===== src/rtl/module_bcdtobin.sv =====
// rtl/module_bcdtobin.sv - sequential BCD-to-binary converter (reverse double-dabble, one bit per clock)
module module_bcdtobin #(
  parameter int NDIGITS   = 2,
  parameter int WIDTH_OUT = 7
) (
  input  logic                   clk,
  input  logic                   rst_n,
  input  logic                   start,
  input  logic [4*NDIGITS-1:0]   bcd_in,
  output logic [WIDTH_OUT-1:0]   bin_out,
  output logic                   busy,
  output logic                   done,
  output logic                   err
);

  localparam int BCD_W = 4 * NDIGITS;
  localparam int SR_W  = BCD_W + WIDTH_OUT;
  localparam int CNT_W = $clog2(WIDTH_OUT + 1);

  typedef enum logic [1:0] {
    S_IDLE = 2'd0,
    S_CONV = 2'd1,
    S_DONE = 2'd2
  } state_t;

  state_t           state;
  state_t           state_nxt;
  logic [SR_W-1:0]  sr;
  logic [SR_W-1:0]  sr_shift;
  logic [SR_W-1:0]  sr_step;
  logic [CNT_W-1:0] cnt;
  logic             invalid;
  logic             bcd_bad;
  logic             last_shift;

  assign last_shift = (cnt == CNT_W'(WIDTH_OUT - 1));

  always_comb begin
    bcd_bad = 1'b0;
    for (int d = 0; d < NDIGITS; d++) begin
      if (bcd_in[4*d +: 4] > 4'd9) begin
        bcd_bad = 1'b1;
      end
    end
  end

  // Shift right, then correct every decimal field that now reads 8 or more.
  always_comb begin
    sr_shift = sr >> 1;
    sr_step  = sr_shift;
    for (int d = 0; d < NDIGITS; d++) begin
      if (sr_shift[WIDTH_OUT + 4*d + 3]) begin
        sr_step[WIDTH_OUT + 4*d +: 4] = sr_shift[WIDTH_OUT + 4*d +: 4] - 4'd3;
      end
    end
  end

  always_ff @(posedge clk or negedge rst_n) begin
    if (!rst_n) begin
      state <= S_IDLE;
    end else begin
      state <= state_nxt;
    end
  end

  always_comb begin
    state_nxt = state;
    case (state)
      S_IDLE:  if (start) state_nxt = S_CONV;
      S_CONV:  if (last_shift) state_nxt = S_DONE;
      S_DONE:  state_nxt = S_IDLE;
      default: state_nxt = S_IDLE;
    endcase
  end

  always_comb begin
    busy = (state == S_CONV);
  end

  always_ff @(posedge clk or negedge rst_n) begin
    if (!rst_n) begin
      sr      <= '0;
      cnt     <= '0;
      invalid <= 1'b0;
      bin_out <= '0;
      err     <= 1'b0;
      done    <= 1'b0;
    end else begin
      done <= 1'b0;
      case (state)
        S_IDLE: begin
          if (start) begin
            sr      <= {bcd_in, {WIDTH_OUT{1'b0}}};
            invalid <= bcd_bad;
            cnt     <= '0;
          end
        end
        S_CONV: begin
          sr  <= sr_step;
          cnt <= cnt + CNT_W'(1);
        end
        S_DONE: begin
          bin_out <= invalid ? '0 : sr[WIDTH_OUT-1:0];
          err     <= invalid;
          done    <= 1'b1;
        end
        default: begin
          sr <= '0;
        end
      endcase
    end
  end

endmodule


===== config.mk =====
export PLATFORM = asap7
export DESIGN_NAME = module_bcdtobin
export DESIGN_NICKNAME = d
export VERILOG_FILES = /design/src/rtl/module_bcdtobin.sv
export SDC_FILE = /design/constraint.sdc
export NUM_CORES = 1
export LEC_CHECK = 0
export BUFFER_PORTS_ARGS = -buffer_cell BUFx4_ASAP7_75t_R
export CORE_MARGIN = 1.5
export CORE_UTILIZATION = 35
export CORNER = BC
export DETAILED_ROUTE_END_ITERATION = 6
export PLACE_DENSITY = 0.54
export SETUP_SLACK_MARGIN = 40.0
export SYNTH_ARGS = -nofsm -noshare
export SYNTH_HDL_FRONTEND = slang
export SYNTH_SLANG_ARGS = --single-unit

===== constraint.sdc =====
# times in ps, capacitances in fF
create_clock -name clk -period 185 [get_ports clk]
set_input_delay 9.25 -clock clk [delete_from_list [all_inputs] [get_ports clk]]
set_output_delay 9.25 -clock clk [all_outputs]
set_load 2 [all_outputs]

==> results.sh, run 1 <==
export IMPL_status="finished clean"
export IMPL_synth_area_um2=21.1
export IMPL_timing_fmax_ghz=6.72
export IMPL_slew_headroom=0.681
export IMPL_setup_tns_final_ps=0
export IMPL_layout_common_cells="DFFASRHQNx1, TIEHIx1, BUFx4, INVx1, OA21x2"
export IMPL_drive_gt1_frac=0.385
export IMPL_ant_nets=0
export IMPL_fin_hold_ws_ps=2.33
export IMPL_r2r_end="sr[13]$_DFFE_PN0P_"
export IMPL_grt_util_m3=0.0920
export IMPL_r2r_setup_slack_ps=36
export IMPL_grt_ovfl_total=0
export IMPL_grt_use_m4=0.0203
export IMPL_critPathSlowestCell="DFFASRHQNx1"
export IMPL_max_vdd_ir_drop_mv=5.86
export IMPL_p_int_uw=702
export IMPL_p_per_area_nw_per_um2=38000
export IMPL_cp_start_kind="register"
export IMPL_cts_buffers_inserted=5
export IMPL_wl_um=392
export IMPL_initial_core_util=0.362
export IMPL_grt_busiest_layer="M2"
export IMPL_clock_skew_ps=2.69
export IMPL_setup_viol=0
export IMPL_synth_top_cell_area_share=0.539
export IMPL_hp_class="in2reg"
export IMPL_grt_pass1_wl_um=654
export IMPL_clkTransAtPathRegs_ps=21
export IMPL_synth_seq_area_share=0.539
export IMPL_insertion_delay_ps=36
export IMPL_die_area_um2=116
export IMPL_place_congestion=0.487
export IMPL_synth_seq_cells=30
export IMPL_pre_cts_ws_ps=23.6
export IMPL_synth_top_cell_by_area="DFFASRHQNx1"
export IMPL_worst_pin_slew_ps=102
export IMPL_multi_input_area_um2=8.41
export IMPL_combPwrFrac=0.457
export IMPL_num_fill_cells=301
export IMPL_seqPwrFrac=0.373
export IMPL_row_count=28
export IMPL_worstPathCellList="BUFx6f > NAND2x2 > BUFx6f > NOR2x1 > AO21x1 > OAI22x1"
export IMPL_setup_slack_ps=36.1
export IMPL_end_kind="register"
export IMPL_ff2ff_path_depth=6
export IMPL_syn_mean_instance_area_um2=0.160
export IMPL_drc=0
export IMPL_cp_num_cells=6
export IMPL_clockPowerShare=0.170
export IMPL_worstPathRequired_ps=207
export IMPL_n_antenna_cell=0
export IMPL_die_height_um=10.8
export IMPL_hold_path_startpoint="bcd_in[6]"
export IMPL_total_power_mw=1.10
export IMPL_path_delay_family="flip-flops"
export IMPL_clock_sinks=30
export IMPL_ctsHtreeMaxLevel=2
export IMPL_worst_path_max_fanout=7
export IMPL_critPathCapture="sr[13]$_DFFE_PN0P_"
export IMPL_leakagePower_nw=13.9
export IMPL_clockRootBuffer="BUFx2"
export IMPL_min_period_ps=149
export IMPL_synth_warning_count=1
export IMPL_ioPinCount=21
export IMPL_fin_crit_sh=0.805
export IMPL_grt_max_degree=31
export IMPL_via_per_inst=5.56
export IMPL_first_pass_iters=2
export IMPL_nNetsFinal=218
export IMPL_routed_via_count=1468
export IMPL_drv_cap=0
export IMPL_crit_top_cell="BUFx6f"
export IMPL_chipWidth_um=10.8
export IMPL_area_growth_pct=37.5
export IMPL_ys_flop_type="DFFASRHQNx1"
export IMPL_async_flop_share=1.00
export IMPL_critPathMaxStageDelay_ps=45
export IMPL_regArea_um2=11.4
export IMPL_arrival_ps=171
export IMPL_critPathLaunch="state[1]$_DFFE_PN0P_"
export IMPL_cp_num_buf_inv=2
export IMPL_cts_tree="built"
export IMPL_grt_pass1_vias=1408
export IMPL_yosys_top_cells_area="DFFASRHQNx1, OAI22x1, OA21x2"
export IMPL_slew_viol_final=0
export IMPL_critPathKind="reg2reg"
export IMPL_regToRegStartpoint="state[1]$_DFFE_PN0P_"
export IMPL_p_sw_uw=401
export IMPL_hpwl_um=288
export IMPL_routedWlPerCell_um=1.48
export IMPL_drt_iter0_drc=40
export IMPL_clk_path_buf_depth=2
export IMPL_sw_frac_of_total=0.363
export IMPL_hold_viol=0
export IMPL_port_buffer_count=20
export IMPL_coreArea_um2=58.4
export IMPL_grt_usage=0.0448
export IMPL_yosysUniqueCellTypes=25
export IMPL_synth_cells=132
export IMPL_rsz0062_at_grt="true"
export IMPL_m2_usage=0.0933
-- sequential cells by signal, summed over array words and instances (netlist names) --
name / count
err: 1
cnt: 3
bin_out: 7
state: 2
invalid: 1
sr: 15
done: 1
-- area by class of cell --
cell class | count | area share
Inverter | 22 | 0.0377
Tie cell | 30 | 0.0452
Multi-Input combinational cell | 75 | 0.290
Tap cell | 56 | 0.0563
Clock buffer | 8 | 0.0291
Sequential cell | 30 | 0.392
Timing Repair Buffer | 42 | 0.148
Timing Repair inverter | 1 | 0.00201
-- metrics by stage --
stage          utilization  instances  area [µm²]
3_3_place_gp         0.447        238        26.1
4_1_cts              0.492        262        28.7
3_5_place_dp         0.447        238        26.1
5_1_grt              0.497        264        29.0
6_report             0.497        264        29.0
2_1_floorplan            -        161        22.4
-- power groups by stage --
stage | logic [mW] | clock network (mW) | registers (mW)
floorplan | 0.340 | 0 | 0.414
global placement | 0.422 | 0 | 0.420
detailed placement | 0.427 | 0 | 0.422
CTS | 0.496 | 0.191 | 0.411
global route | 0.526 | 0.196 | 0.418
finish | 0.503 | 0.188 | 0.411
-- repair_timing --
action	CTS	global route
cloned	0	1
gates resized for setup	11	3
endpoints found under the setup margin	26	18
setup buffers	10	1
pin swaps	5	3
hold buffers	6	0
endpoints found under the hold margin	34	0
-- tightest hold or removal path, delay by kind of cell --
family | cells | cell delay (ps)
simple gates | 1 | 7
buf+inv | 1 | 16
compound gates | 2 | 18
-- Yosys cell counts, types with 3 or more instances --
master and n:
AO21x1 8, DFFASRHQNx1 30, INVx1 18, NAND2x1 3
NAND2x2 3, NOR2x1 4, OA211x2 4, OA21x2 13
OAI21x1 8, OAI22x1 11, OR3x1 12
-- worst min path at each step --
stage                             endpoint  cells past startpoint
floorplan           bin_out[0]$_DFFE_PN0P_                      0
global placement    bin_out[0]$_DFFE_PN0P_                      1
detailed placement  bin_out[0]$_DFFE_PN0P_                      1
CTS                     sr[13]$_DFFE_PN0P_                      4
global route            sr[13]$_DFFE_PN0P_                      4
finish                  sr[13]$_DFFE_PN0P_                      4
-- layer usage --
metal	routed length, µm	part of all wire	vias to the layer above
M1	-	-	570
M6	0	0	0
M5	9	0.023	0
M2	155	0.40	824
M7	0	0	-
M3	196	0.50	60
M4	30	0.077	14
-- cell families (layout without fill, tap and decap cells) --
family / Yosys count / after routing / share of synthesized area
DFF: 30 / 30 / 0.539
buffers and inverters: 26 / 73 / 0.0691
AOI/OAI and AO/OA: 46 / 46 / 0.253
xor gates and xnor gates: 2 / 2 / 0.0152
other: 1 / 30 / 0.00207
and+or+nand+nor: 27 / 27 / 0.122
(Power assumes the default switching activity.)
==> run 2, diff against run 1 <==
clock period = 140 ps   (was 185 ps; I/O delays follow)
==> results.sh, run 2 (synthesis results as in run 1) <==
export IMPL_status="finished, violations left"
export IMPL_violations="negative setup slack"
export IMPL_max_vdd_ir_drop_mv=8.25
export IMPL_hpwl_um=295
export IMPL_clk_path_buf_depth=2
export IMPL_first_pass_iters=2
export IMPL_pre_cts_ws_ps=-6.19
export IMPL_place_congestion=0.490
export IMPL_critPathKind="reg2reg"
export IMPL_clkTransAtPathRegs_ps=23
export IMPL_clock_skew_ps=3.36
export IMPL_initial_core_util=0.362
export IMPL_total_power_mw=1.55
export IMPL_chipWidth_um=10.8
export IMPL_leakagePower_nw=15.9
export IMPL_cts_tree="built"
export IMPL_drv_cap=0
export IMPL_cp_start_kind="register"
export IMPL_drt_iter0_drc=21
export IMPL_coreArea_um2=58.4
export IMPL_worst_path_max_fanout=5
export IMPL_grt_pass1_vias=1574
export IMPL_largest_register_ffs=15
export IMPL_worstPathCellList="BUFx3 > INVx2 > OR3x1 > OA211x2 > AOI211x1"
export IMPL_p_per_area_nw_per_um2=50500
export IMPL_slew_viol_final=0
export IMPL_worstPathRequired_ps=164
export IMPL_setup_slack_ps=-11.7
export IMPL_slew_headroom=0.695
export IMPL_grt_usage=0.0468
export IMPL_min_period_ps=152
export IMPL_arrival_ps=176
export IMPL_grt_max_degree=31
export IMPL_die_height_um=10.8
export IMPL_drive_gt1_frac=0.436
export IMPL_insertion_delay_ps=37
export IMPL_critPathMaxStageDelay_ps=45
export IMPL_die_area_um2=116
export IMPL_port_buffer_count=20
export IMPL_hold_viol=0
export IMPL_reg_top3="sr (15), bin_out (7), cnt (3)"
export IMPL_row_count=28
export IMPL_wl_um=429
export IMPL_largest_register="sr"
export IMPL_ctsHtreeMaxLevel=2
export IMPL_clockRootBuffer="BUFx2"
export IMPL_cts_buffers_inserted=5
export IMPL_fin_cells=281
export IMPL_n_antenna_cell=0
export IMPL_post_dp_cell_area_um2=27.0
export IMPL_hp_class="in2reg"
export IMPL_worst_pin_slew_ps=97.6
export IMPL_fin_crit_sh=1.08
export IMPL_ant_nets=0
export IMPL_layout_common_cells="DFFASRHQNx1, TIEHIx1, BUFx3, INVx1, BUFx2"
export IMPL_routed_via_count=1569
export IMPL_ioPinCount=21
export IMPL_clock_sinks=30
export IMPL_via_per_inst=5.58
export IMPL_grt_ovfl_total=0
export IMPL_routedWlPerCell_um=1.53
export IMPL_timing_fmax_ghz=6.59
export IMPL_area_growth_pct=44.9
export IMPL_drc=0
export IMPL_end_kind="register"
export IMPL_setup_viol=24
export IMPL_nNetsFinal=235
export IMPL_setup_tns_final_ps=-170
export IMPL_critPathSlowestCell="DFFASRHQNx1"
export IMPL_place_inst=247
export IMPL_rsz0062_at_grt="true"
export IMPL_design_area_um2=30.6
export IMPL_grt_pass1_wl_um=678
[run 2: cell count changes in the layout (fill, tap and decap cells not counted), moves of 2 or more]
cell    change
BUFx3      +15
BUFx4       -9
BUFx4f      +8
BUFx2       +3
NOR2x1      -2
NOR2x2      +2
[run 2: worst paths after layout]
kind	slack (ps)	depth (start not counted)	startpoint	endpoint
max	-12	5	state[1]$_DFFE_PN0P_	sr[10]$_DFFE_PN0P_
min	5	3	bcd_in[7]	sr[14]$_DFFE_PN0P_
max reg2reg	-12	5	state[1]$_DFFE_PN0P_	sr[10]$_DFFE_PN0P_
min reg2reg	38	1	sr[0]$_DFFE_PN0P_	sr[0]$_DFFE_PN0P_
max in group asynchronous	108	3	rst_n	sr[9]$_DFFE_PN0P_
min in group asynchronous	12	3	rst_n	done$_DFF_PN0_
[run 2: metrics by stage]
| step | hold slack, ps | util |
|---|---|---|
| after global placement | 18.1 | 0.462 |
| final | 5.11 | 0.524 |
| after floorplan | -9.90 | - |
| after global routing | 3.55 | 0.524 |
| after CTS | 4.36 | 0.515 |
| after detailed placement | 18.6 | 0.462 |
[run 2: cell type report]
cell class,count,area (µm²)
fill,315,27.8
sequential,30,11.4
multi-input combinational,76,8.56
timing repair buffer,58,5.70
tap,56,1.63
tie,30,1.31
inverter,22,1.09
clock buffer,8,0.846
timing repair inverter,1,0.0729
[run 2: layer usage]
metal / wire (µm) / track usage
M7: 0 / 0
M4: 28 / 0.0178
M5: 16 / 0.0181
M2: 150 / 0.0886
M3: 234 / 0.102
M6: 0 / 0
[run 2: timing repair]
| item | in CTS | in global routing |
|---|---|---|
| hold buffers | 8 | 0 |
| setup buffers | 14 | 1 |
| cloned | 0 | 3 |
| resized for setup | 19 | 4 |
| endpoints found under the hold margin | 37 | 0 |
| pin swaps | 3 | 3 |
| endpoints found under the setup margin | 40 | 40 |
[run 2: power breakdown]
part / leakage [nW] / switching (mW) / total (mW) / internal [mW]
Sequential: 3.22 / 0.106 / 0.536 / 0.429
Combinational: 12.0 / 0.337 / 0.759 / 0.422
Clock: 0.641 / 0.115 / 0.252 / 0.137
Total: 15.9 / 0.558 / 1.55 / 0.988
[run 2: worst max-delay path: cells and delay by family (launching register included)]
kind,cells,cell delay (ps)
flops,1,45
buf+inv,2,31
simple gates,1,23
compound gates,2,39
